## config.mk

```make
export PLATFORM = ihp-sg13g2
export DESIGN_NAME = prog_loader
export DESIGN_NICKNAME = d
export VERILOG_FILES = /design/src/rtl/prog_loader.sv
export SDC_FILE = /design/constraint.sdc
export NUM_CORES = 1
export LEC_CHECK = 0
export BUFFER_PORTS_ARGS = -buffer_cell sg13g2_buf_2
export CAP_MARGIN = 30
export CORE_MARGIN = 20
export CORE_UTILIZATION = 58
export CTS_CLUSTER_SIZE = 7
export DETAILED_ROUTE_END_ITERATION = 10
export PLACE_DENSITY = 0.93
export SKIP_CTS_REPAIR_TIMING = 1
export SYNTH_ARGS = -nofsm -noshare
export SYNTH_HDL_FRONTEND = slang
export SYNTH_SLANG_ARGS = --single-unit
```

## constraint.sdc

```tcl
create_clock -name Clk -period 1.72 [get_ports Clk]
set_input_delay 0.43 -clock Clk [delete_from_list [all_inputs] [get_ports Clk]]
set_output_delay 0.43 -clock Clk [all_outputs]
set_load 0.01 [all_outputs]
```

## src/rtl/prog_loader.sv

```systemverilog
// Program loader: assembles a byte stream into 16-bit words, writes them into
// instruction memory and holds the processor in reset until a halt word lands.
module prog_loader #(
  parameter int DATA_W = 8,
  parameter int ADDR_W = 7
) (
  input  logic                  Clk,
  input  logic                  Reset,
  input  logic                  Start,
  input  logic                  In_Valid,
  input  logic [DATA_W-1:0]     In_Data,
  output logic                  In_Ready,
  output logic                  IM_Wr,
  output logic [ADDR_W-1:0]     IM_Addr,
  output logic [2*DATA_W-1:0]   IM_Data,
  output logic                  CPU_Reset,
  output logic                  Done,
  output logic                  Error,
  output logic [ADDR_W:0]       Count
);

  localparam logic [2*DATA_W-1:0] HALT_WORD = 16'h5000;
  localparam logic [ADDR_W:0]     LAST_ADDR = (ADDR_W+1)'((1 << ADDR_W) - 1);

  typedef enum logic [2:0] {IDLE, HI, LO, WRITE, DONE, ERR} state_t;

  state_t              state, state_nxt;
  logic [DATA_W-1:0]   hi_byte;
  logic                restart;

  // A new load may only be launched from a resting state.
  assign restart = Start && (state == IDLE || state == DONE || state == ERR);

  always_ff @(posedge Clk or negedge Reset) begin
    if (!Reset) state <= IDLE;
    else        state <= state_nxt;
  end

  always_comb begin
    state_nxt = state;
    case (state)
      IDLE:    if (Start)    state_nxt = HI;
      HI:      if (In_Valid) state_nxt = LO;
      LO:      if (In_Valid) state_nxt = WRITE;
      WRITE: begin
        if (IM_Data == HALT_WORD)  state_nxt = DONE;
        else if (Count == LAST_ADDR) state_nxt = ERR;
        else                       state_nxt = HI;
      end
      DONE:    if (Start)    state_nxt = HI;
      ERR:     if (Start)    state_nxt = HI;
      default:               state_nxt = IDLE;
    endcase
  end

  // The write address always equals the number of words already written,
  // so Count doubles as the address counter; IM_Addr/IM_Data latch per word.
  always_ff @(posedge Clk or negedge Reset) begin
    if (!Reset) begin
      hi_byte <= '0;
      IM_Addr <= '0;
      IM_Data <= '0;
      Count   <= '0;
    end else begin
      if (state == HI && In_Valid) hi_byte <= In_Data;
      if (state == LO && In_Valid) begin
        IM_Data <= {hi_byte, In_Data};
        IM_Addr <= Count[ADDR_W-1:0];
      end
      if (restart)               Count <= '0;
      else if (state == WRITE)   Count <= Count + 1'b1;
    end
  end

  assign In_Ready  = (state == HI) || (state == LO);
  assign IM_Wr     = (state == WRITE);
  assign Done      = (state == DONE);
  assign Error     = (state == ERR);
  assign CPU_Reset = (state == DONE);

endmodule

```

-- Word level (Yosys, flattened, before mapping)
Cells that the tools add are included.
- flip-flop bits (word level): 42
- input port bits: 12
- output and inout port bits: 36
- word-level logic and storage cells: 34
- add/subtract/negate cells: 1
- equality and inequality tests: 10
- mux-type cells: 8
- reductions and logical operators: 10
- operators with widths (cell ; number):
    == test 16 x 15 -> 1 bit, second input constant ; 1
    two-way mux 8 bit ; 2
    two-way mux 3 bit ; 5
    one-hot mux 3 bit (4 select lines) ; 1
    adder 8 x 1 -> 8 bit, second input constant ; 1
    == test 8 x 7 -> 1 bit, second input constant ; 1
    == test 3 x 2 -> 1 bit, second input constant ; 2
    == test 3 bit, second input constant ; 2
    inequality test 2 bit, second input constant ; 2
    == test 3 x 1 -> 1 bit, second input constant ; 1
    logical AND 1 bit ; 3
    zero test 3 bit ; 1
    logical OR 1 bit ; 3
    AND reduction 3 bit ; 1
    OR reduction 3 bit ; 1
    inequality test 2 x 1 -> 1 bit, second input constant ; 1
    nonzero test 2 bit ; 1

-- Depth between registers and ports, before layout
Gate-level depths: netlist (run 1).
- depth after elaboration: 5
- depth in mapped cells: 6
- mapped depth without buffers: 4

-- Worst setup path after synthesis (run 1)
OpenSTA, ideal clock, no wires.
- path kind: input -> register
- start: input port In_Valid
- end: register hi_byte[0]
- setup time: 122 ps
- data arrival time: 933 ps
- required time: 1598 ps
- slack: 666 ps
- cell stages on the path: 3
- path buffers: 0
- cell sequence: nand2_2 nor3_2 mux2_1
- longest elaborated chain between the ends: 1
- RTL lines (element ; RTL line ; RTL):
    from (decl) ; 10 ; input logic In_Valid,
    logical AND 1 bit ; 65 ; if (state == HI && In_Valid) hi_byte <= In_Data;
    to (signal assigned) ; 65 ;
    to (decl) ; 28 ; logic [DATA_W-1:0] hi_byte;
No other way between the ends.
A chain may end at the register's enable or synchronous reset.

-- Worst setup path in the final report (run 1)
- start: register state[0]
- end: output port IM_Wr
- longest elaborated chain between the ends: 1
- RTL lines (element ; RTL line ; RTL):
    from (decl) ; 27 ; state_t state, state_nxt;
    from (signal assigned) ; 36 ; else state <= state_nxt;
    == test 3 x 2 -> 1 bit ; 76 ; assign IM_Wr = (state == WRITE);
    to (decl) ; 13 ; output logic IM_Wr,
No other way between the ends.

==> qor.txt, run 1 <==
RSZ-0062 raised after global routing -> false
CP required -> 1290 ps
Final Power -> 3214 uW
Root Driver -> buf_4
Clk pin slew, worst setup/hold paths -> 50 ps
CTS tree -> built
Fill count -> 224
Critical Path Max Stage Delay -> 240 ps
DR vias -> 1308
Critical path type -> register to output pin
Top delay family on crit path -> buffers and inverters
Area delta synth->final -> 11.91%
Area of the multi-input gates -> 1161 um^2
Worst rel slew slack -> 82.91%
Die W -> 117.9 um
Final setup violation count -> 0
Status -> finished, final reports clean
Sequential Area -> 2058 um^2
Pins over their slew limit -> 0
Cells after Synth -> 144
Starting DRT DRC Count -> 81
Crit-path max FO -> 7
Initial Util -> 63.42%
Most frequent CP cell -> buf_1
Final GP Congestion -> 0.5153
1st-pass router iterations -> 4
Worst slew pin tran -> 428.5 ps
DRC errors left -> 0
Post-synth net total -> 156
Max_cap viols -> 0
ANT cells -> 0
Clock Path Buffers -> 2
Worst Skew -> 6.955 ps
Startpoint Class -> register
GRT Total Usage -> 6.560%
Worst path slowest cell -> dfrbpq_1
Worst vdd ir -> 5.406 mV
Ys Warns -> 1
Buffers on Ports -> 47
Well Taps -> 0
Post-synthesis cell area -> 3520 um^2
Die Y -> 117.9 um
First-pass GRT wire length -> 9604 um
Layout cell share with drive strength beyond 1 -> 30.81%
Final hold vios -> 0
Antenna violations before repair -> 0
Die area -> 13900 um^2
Max Freq -> 677.5 MHz
Worst EP arrival -> 1050 ps
Power per Cell Area -> 815.9 nW/um^2
# clock sinks -> 42
Yosys reg bits -> 42
Layout net count -> 219
Fin util -> 70.97%
Final period util -> 85.81%
Largest net degree at the start of global routing -> 9
Hold Crit Class -> register to register
P_leak -> 0.1302 uW
H-tree depth -> 3
Antenna-violating nets left -> 0
Final critical-path required period -> 1476 ps
Top Ports -> 48
Vias in the first global route -> 1348
DR vias/cell -> 6.199
Rows -> 19
CP Cell Sequence -> buf_1 -> nand3b_1 -> buf_1 -> inv_1 -> buf_2
Hpwl dp -> 5012 um
CP Capture Type -> output pin
Unique masters post-synth -> 25
WL final -> 6328 um
Worst-Skew Late Latency -> 230 ps
CORE AREA -> 5550 um^2
Gr ovfl total -> 0
Total Negative Setup Slacks -> 0 ps
Register area share after synthesis -> 58.45%
Syn_area_per_cell -> 24.44 um^2
Max-fanout violation count -> 0
Bufs and invs on worst path -> 4
Total CTS buffers -> 9
WL per Instance -> 29.99 um
-- sequential cells by signal, summed over array words and instances, names as in the netlist --
name and count:
IM_Data 16, Count 8, hi_byte 8, IM_Addr 7, state 3
-- worst paths after layout --
path                            slack (ps)        from           to  depth (start not counted)
worst max-delay path                   240    state[0]        IM_Wr                          5
worst min-delay path                   320  hi_byte[5]  IM_Data[13]                          1
worst max register to register         490    state[1]  IM_Data[12]                          4
worst min register to register         320  hi_byte[5]  IM_Data[13]                          1
max in group asynchronous              840       Reset   IM_Addr[0]                          3
min in group asynchronous              430       Reset   IM_Data[8]                          1
-- placed cells by master, fill, tap and decap left out, types with 3 or more instances in the layout --
master and instances:
nor3_2 3, nand3_1 3, xnor2_1 6, dfrbpq_1 42
a21oi_1 3, mux2_1 31, buf_4 9, inv_1 11
nor2_1 19, buf_1 12, buf_2 48, nor4_1 4
xor2_1 3, o21ai_1 3
-- where the power goes --
group	switching, uW	total, uW	internal [uW]
registers	184	2010	1820
logic	358	783	424
clock network	221	423	202
total	763	3210	2450
-- per-layer routing --
layer / up-vias / wire length [um] / GRT usage, %
Metal5: - / 0 / 0
Metal4: 0 / 157 / 0
Metal3: 32 / 2490 / 8.703
Metal2: 616 / 3680 / 18.87
Metal1: 660 / - / -
-- through the flow --
| step | cells | cell area, um^2 | setup slack, ps | hold WS (ps) |
|---|---|---|---|---|
| 6_report | 211 | 3939 | 244.0 | 318.8 |
| 5_1_grt | 211 | 3939 | 145.9 | 324.4 |
| 4_1_cts | 211 | 3939 | 247.4 | 317.6 |
| 3_5_place_dp | 196 | 3776 | 408.9 | 310.7 |
| 3_3_place_gp | 196 | 3776 | 483.8 | 307.5 |
| 2_1_floorplan | 144 | 3520 | 665.5 | 298.8 |
-- cell usage after synthesis --
cell	n	area share, %
a21oi_1	3	0.77
and3_1	1	0.36
buf_1	1	0.21
buf_16	5	6.4
buf_2	1	0.26
buf_8	1	0.67
dfrbpq_1	42	58
inv_1	5	0.77
inv_2	1	0.21
mux2_1	31	16
nand2_1	2	0.41
nand2_2	1	0.31
nand2b_1	2	0.52
nand3_1	3	0.77
nand3b_1	1	0.36
nand4_1	2	0.62
nor2_1	19	3.9
nor2b_2	1	0.36
nor3_1	1	0.26
nor3_2	3	1.4
nor4_1	4	1.2
nor4_2	2	1.2
o21ai_1	3	0.77
xnor2_1	6	2.5
xor2_1	3	1.2
-- final cells by class --
cell class / count / share of cell area, %
sequential: 42 / 52.23
multi-input combinational: 88 / 29.48
timing repair buffer: 60 / 13.27
clock buffer: 9 / 3.316
inverter: 6 / 0.8752
clock inverter: 6 / 0.8291
-- cell families after synthesis --
| group | synth area share, % |
|---|---|
| AO/OA/AOI/OAI | 1.546 |
| XOR/XNOR | 3.711 |
| buffers and inverters | 8.557 |
| flip-flops | 58.45 |
| multiplexers | 15.98 |
| AND/OR/NAND/NOR | 11.75 |
Note: power is estimated with default switching activity, not from simulation.
==> run 2: changes to the inputs <==
--- a/config.mk
+++ b/config.mk
@@ -11,6 +11,7 @@
 export CORE_UTILIZATION = 58
 export CTS_CLUSTER_SIZE = 7
 export DETAILED_ROUTE_END_ITERATION = 10
+export GPL_TIMING_DRIVEN = 0
 export PLACE_DENSITY = 0.93
 export SKIP_CTS_REPAIR_TIMING = 1
 export SYNTH_ARGS = -nofsm -noshare
==> run 2 against run 1 <==
- power grew 3.7%
- global-route usage shrank 0.059 points
- combinational power grew 16%
- register-to-register slack lost 370 ps
- non-clock buffer count grew 7
- maximum frequency shrank 7.6%
- worst hold slack gained 1.2 ps
- clock power is essentially flat
- flip-flop and latch count is the same
- worst setup slack lost 120 ps
- final area grew 6.5%
- cell count grew 3.3%
- critical path type is now register to register
- critical endpoint is now IM_Addr[6]
- largest cell class unchanged
==> qor.txt, run 2 (synthesized netlist as in run 1, its figures left out) <==
Buffers on Ports -> 47 (unchanged)
H-tree depth -> 3 (unchanged)
Worst rel slew slack -> 84.94% (was 82.91%)
First-pass GRT wire length -> 9633 um (was 9604 um)
P_leak -> 0.1192 uW (was 0.1302 uW)
Crit-path max FO -> 8 (was 7)
CP Capture Type -> register (was output pin)
Critical path type -> register to register (was register to output pin)
GR Util Metal4 -> 0% (unchanged)
Startpoint Class -> register (unchanged)
# clock sinks -> 42 (unchanged)
Fill count -> 224 (unchanged)
Largest Register -> IM_Data (unchanged)
WL final -> 6202 um (was 6328 um)
Max Freq -> 626.3 MHz (was 677.5 MHz)
Die W -> 117.9 um (unchanged)
Area delta synth->final -> 19.23% (was 11.91%)
Top Ports -> 48 (unchanged)
Max-fanout violation count -> 0 (unchanged)
Final hold vios -> 0 (unchanged)
Max reg flops -> 16 (unchanged)
Total CTS buffers -> 9 (unchanged)
CP Cell Sequence -> buf_16 -> buf_1 -> nor2b_2 -> and3_1 -> buf_8 -> buf_16 -> buf_1 -> mux2_1 (was buf_1 -> nand3b_1 -> buf_1 -> inv_1 -> buf_2)
Die area -> 13900 um^2 (unchanged)
Starting DRT DRC Count -> 99 (was 81)
Rows -> 19 (unchanged)
Worst EP arrival -> 1700 ps (was 1050 ps)
Area after DPL -> 4033 um^2 (was 3776 um^2)
Total Negative Setup Slacks -> 0 ps (unchanged)
Power per Cell Area -> 794.2 nW/um^2 (was 815.9 nW/um^2)
Final period util -> 92.83% (was 85.81%)
DR vias -> 1287 (was 1308)
Grt Metal2 use -> 18.12% (was 18.87%)
Most frequent cells in the layout -> 48 x buf_2, 42 x dfrbpq_1, 31 x mux2_1 (unchanged)
GRT Total Usage -> 6.501% (was 6.560%)
Initial Util -> 63.42% (unchanged)
Metal3 Track Usage GR -> 9.063% (was 8.703%)
Die Y -> 117.9 um (unchanged)
Hold Crit Class -> register to register (unchanged)
Well Taps -> 0 (unchanged)
Final GP Congestion -> 0.5116 (was 0.5153)
RSZ-0062 raised after global routing -> false (unchanged)
Root Driver -> buf_4 (unchanged)
Status -> finished, final reports clean (unchanged)
CTS tree -> built (unchanged)
Reg2reg setup slack -> 120 ps (was 490 ps)
1st-pass router iterations -> 4 (unchanged)
Biggest registers after layout -> IM_Data: 16 flops, Count: 8 flops, hi_byte: 8 flops (unchanged)
Top Usage Layer GRT -> Metal2 (unchanged)
Antenna-violating nets left -> 0 (unchanged)
CORE AREA -> 5550 um^2 (unchanged)
Final critical-path required period -> 1597 ps (was 1476 ps)
CP required -> 1830 ps (was 1290 ps)
Fin util -> 75.61% (was 70.97%)
Fin area -> 4197 um^2 (was 3939 um^2)
Final setup violation count -> 0 (unchanged)
Largest net degree at the start of global routing -> 9 (unchanged)
Worst Skew -> 6.098 ps (was 6.955 ps)
Layout net count -> 226 (was 219)
Worst path slowest cell -> buf_1 (was dfrbpq_1)
Pins over their slew limit -> 0 (unchanged)
Worst-Skew Late Latency -> 230 ps (about the same)
Critical Path Max Stage Delay -> 240 ps (about the same)
Clk pin slew, worst setup/hold paths -> 40 ps (was 50 ps)
Commonest non-fill, non-tap cell in the layout -> buf_2 (unchanged)
Antenna violations before repair -> 0 (unchanged)
DR vias/cell -> 5.904 (was 6.199)
Worst vdd ir -> 12.59 mV (was 5.406 mV)
Gr ovfl total -> 0 (unchanged)
DRC errors left -> 0 (unchanged)
ANT cells -> 0 (unchanged)
Hold Slack -> 320.1 ps (was 318.8 ps)
Clock Path Buffers -> 2 (unchanged)
Hpwl dp -> 4863 um (was 5012 um)
Max_cap viols -> 0 (unchanged)
WL per Instance -> 28.45 um (was 29.99 um)
Worst slew pin tran -> 377.6 ps (was 428.5 ps)
Layout cell share with drive strength beyond 1 -> 32.57% (was 30.81%)
Vias in the first global route -> 1387 (was 1348)
-- run 2: stage by stage --
stage / total power (uW) / instances / worst slack (ps)
final: 3333 / 218 / 123.3
after detailed placement: 2940 / 203 / 163.6
after global routing: 3485 / 218 / 51.48
after global placement: 2876 / 191 / 459.4
after floorplan: 2559 / 144 / 665.5
after CTS: 3359 / 218 / 136.9
-- run 2: power by group --
group / total (uW) / switching, uW / internal [uW]
Sequential: 2000 / 174 / 1820
Combinational: 912 / 372 / 540
Clock: 423 / 221 / 203
Total: 3330 / 767 / 2570
-- run 2: worst max-delay path: cells and delay by family (launching register included) --
kind          cells  cell delay, ps
buf+inv           5             660
flops             1             220
mux               1             230
simple gates      2             370
-- run 2: worst paths after layout --
kind | startpoint | endpoint | cells past startpoint
min in group asynchronous | Reset | state[1] | 2
worst min register to register | IM_Addr[5] | IM_Addr[5] | 1
worst min-delay path | IM_Addr[5] | IM_Addr[5] | 1
worst max register to register | state[1] | IM_Addr[6] | 8
worst max-delay path | state[1] | IM_Addr[6] | 8
max in group asynchronous | Reset | Count[7] | 3
-- run 2: cell type report --
type | count | area [um^2] | area share, %
Multi-Input combinational cell | 88 | 1161 | 27.67
Timing Repair Buffer | 59 | 513.5 | 12.24
Inverter | 6 | 34.47 | 0.8214
Clock buffer | 9 | 130.6 | 3.113
Sequential cell | 42 | 2058 | 49.03
Buffer | 8 | 266.7 | 6.355
Clock inverter | 6 | 32.66 | 0.7782
-- run 2: layer usage --
layer   wire (um)  part of all wire (%)
Metal5          0                     0
Metal4         38                  0.61
Metal3       2564                    41
Metal2       3599                    58
==> run 3: changes to the inputs <==
--- a/config.mk
+++ b/config.mk
@@ -8,11 +8,11 @@
 export BUFFER_PORTS_ARGS = -buffer_cell sg13g2_buf_2
 export CAP_MARGIN = 30
 export CORE_MARGIN = 20
-export CORE_UTILIZATION = 58
+export CORE_UTILIZATION = 54
 export CTS_CLUSTER_SIZE = 7
 export DETAILED_ROUTE_END_ITERATION = 10
 export GPL_TIMING_DRIVEN = 0
-export PLACE_DENSITY = 0.93
+export PLACE_DENSITY = 0.87
 export SKIP_CTS_REPAIR_TIMING = 1
 export SYNTH_ARGS = -nofsm -noshare
 export SYNTH_HDL_FRONTEND = slang
==> constraint.sdc (replaced) <==
create_clock -name Clk -period 1.49 [get_ports Clk]
set_input_delay 0.3725 -clock Clk [delete_from_list [all_inputs] [get_ports Clk]]
set_output_delay 0.3725 -clock Clk [all_outputs]
set_load 0.01 [all_outputs]
==> run 3 against run 2 <==
- utilization is 6.2 points lower
- clock power rose by 15%
- clock-buffer cell count did not move
- global-route usage is 0.29 points lower
- worst setup slack got worse by 24 ps
- critical path depth stayed put
- clock skew down 2.0 ps
- highest routed layer unchanged
- final area up 0.30%
- register-to-register slack worse by 20 ps
- maximum frequency is 15% higher
- combinational power is 16% higher
==> qor.txt, run 3 (synthesized netlist as in run 1, its figures left out) <==
Status -> finished, final reports clean (unchanged)
Critical Path Max Stage Delay -> 220 ps (was 240 ps)
First-pass GRT wire length -> 9532 um (was 9633 um)
DRC errors left -> 0 (unchanged)
Hpwl dp -> 4952 um (was 4863 um)
Biggest registers after layout -> IM_Data: 16 flops, Count: 8 flops, hi_byte: 8 flops (unchanged)
Area of the multi-input gates -> 1165 um^2 (was 1161 um^2)
Hold Crit Class -> register to register (unchanged)
Die area -> 14580 um^2 (was 13900 um^2)
CP Capture Type -> register (unchanged)
Final setup violation count -> 0 (unchanged)
Clock Path Buffers -> 2 (unchanged)
Max reg flops -> 16 (unchanged)
Pins over their slew limit -> 0 (unchanged)
Die W -> 120.7 um (was 117.9 um)
CP required -> 1600 ps (was 1830 ps)
DR vias -> 1263 (was 1287)
CTS tree -> built (unchanged)
Vias in the first global route -> 1402 (was 1387)
Max Freq -> 719.1 MHz (was 626.3 MHz)
1st-pass router iterations -> 4 (unchanged)
Final critical-path required period -> 1391 ps (was 1597 ps)
Total CTS buffers -> 9 (unchanged)
Area after DPL -> 4033 um^2 (unchanged)
Rows -> 20 (was 19)
DR vias/cell -> 5.794 (was 5.904)
Final GP Congestion -> 0.5471 (was 0.5116)
# clock sinks -> 42 (unchanged)
Non-Filler Instances -> 218 (unchanged)
Worst path slowest cell -> dfrbpq_1 (was buf_1)
Worst-Skew Late Latency -> 230 ps (about the same)
Worst EP arrival -> 1500 ps (was 1700 ps)
Fin area -> 4209 um^2 (was 4197 um^2)
Final Power -> 3849 uW (was 3333 uW)
Well Taps -> 0 (unchanged)
Sequential Area -> 2058 um^2 (unchanged)
Most frequent cells in the layout -> 53 x buf_2, 42 x dfrbpq_1, 31 x mux2_1 (was 48 x buf_2, 42 x dfrbpq_1, 31 x mux2_1)
Top Ports -> 48 (unchanged)
Starting DRT DRC Count -> 57 (was 99)
RSZ-0062 raised after global routing -> false (unchanged)
Top delay family on crit path -> buffers and inverters (unchanged)
Cell internal pwr -> 2969 uW (was 2566 uW)
Antenna-violating nets left -> 0 (unchanged)
Fill count -> 276 (was 224)
Largest Register -> IM_Data (unchanged)
Antenna violations before repair -> 0 (unchanged)
Fin util -> 69.46% (was 75.61%)
Layout net count -> 226 (unchanged)
Worst vdd ir -> 5.401 mV (was 12.59 mV)
Die Y -> 120.7 um (was 117.9 um)
WL final -> 6134 um (was 6202 um)
Crit-path max FO -> 8 (unchanged)
Final hold vios -> 0 (unchanged)
Worst rel slew slack -> 84.66% (was 84.94%)
Seq pwr share -> 59.8% (was 59.9%)
ANT cells -> 0 (unchanged)
Gr ovfl total -> 0 (unchanged)
GRT Total Usage -> 6.215% (was 6.501%)
Hold Slack -> 316.6 ps (was 320.1 ps)
CORE AREA -> 6060 um^2 (was 5550 um^2)
Area delta synth->final -> 19.59% (was 19.23%)
Initial Util -> 58.08% (was 63.42%)
WL per Instance -> 28.14 um (was 28.45 um)
Worst slew pin tran -> 384.7 ps (was 377.6 ps)
CP Cell Sequence -> buf_16 -> buf_2 -> nor2b_2 -> and3_1 -> buf_8 -> buf_16 -> buf_2 -> mux2_1 (was buf_16 -> buf_1 -> nor2b_2 -> and3_1 -> buf_8 -> buf_16 -> buf_1 -> mux2_1)
Commonest non-fill, non-tap cell in the layout -> buf_2 (unchanged)
Final period util -> 93.33% (was 92.83%)
Startpoint Class -> register (unchanged)
Critical path type -> register to register (unchanged)
Worst Skew -> 4.145 ps (was 6.098 ps)
H-tree depth -> 3 (unchanged)
Placed insts -> 203 (unchanged)
Power per Cell Area -> 914.5 nW/um^2 (was 794.2 nW/um^2)
Root Driver -> buf_4 (unchanged)
Layout cell share with drive strength beyond 1 -> 35.32% (was 32.57%)
Max_cap viols -> 0 (unchanged)
Clock share of power -> 12.6% (was 12.7%)
Bufs and invs on worst path -> 5 (unchanged)
Sw power -> 880.0 uW (was 766.9 uW)
Largest net degree at the start of global routing -> 9 (unchanged)
Clk pin slew, worst setup/hold paths -> 40 ps (about the same)
Sw Ratio -> 22.86% (was 23.01%)
Buffers on Ports -> 47 (unchanged)
Max-fanout violation count -> 0 (unchanged)
Comb pwr share -> 27.6% (was 27.4%)
P_leak -> 0.1474 uW (was 0.1192 uW)
## run 3: layer usage
metal,GRT usage [%],wire (um)
Metal5,0,0
Metal4,0.3318,175
Metal3,9.482,2743
Metal2,15.89,3215
## run 3: area by class of cell
type | instances | area share (%)
clock inverters | 6 | 0.7759
repair buffers | 59 | 12.41
inverters | 6 | 0.8190
flip-flops and latches | 42 | 48.88
plain buffers | 8 | 6.336
multi-input cells | 88 | 27.67
clock buffers | 9 | 3.103
## run 3: metrics by stage
step | worst slack [ps] | TNS (ps)
6_report | 99.42 | 0
3_5_place_dp | -81.90 | -868.3
4_1_cts | -96.27 | -1121
2_1_floorplan | 493.0 | 0
3_3_place_gp | 292.9 | 0
5_1_grt | 22.93 | 0
## run 3: worst register-to-register path, stage delays in order (launching register included)
cell and delay, ps:
dfrbpq_1 220, buf_16 90, buf_2 120, nor2b_2 160, and3_1 170, buf_8 100
buf_16 70, buf_2 140, mux2_1 200
## run 3: final timing paths
kind	start	end	slack, ps	depth (start not counted)
hold / removal	hi_byte[7]	IM_Data[15]	320	1
setup reg to reg	state[1]	IM_Addr[5]	100	8
max in group asynchronous	Reset	IM_Addr[1]	550	4
setup / recovery	state[1]	IM_Addr[5]	100	8
min in group asynchronous	Reset	IM_Data[11]	630	3
hold reg to reg	hi_byte[7]	IM_Data[15]	320	1
## run 3: power groups by stage
| stage | Combinational (uW) | Clock, uW | Sequential (uW) |
|---|---|---|---|
| 3_3_place_gp | 1020 | 0 | 2300 |
| 3_5_place_dp | 1070 | 0 | 2330 |
| 2_1_floorplan | 622 | 0 | 2330 |
| 5_1_grt | 1140 | 550 | 2340 |
| 4_1_cts | 1070 | 500 | 2310 |
| 6_report | 1060 | 485 | 2300 |
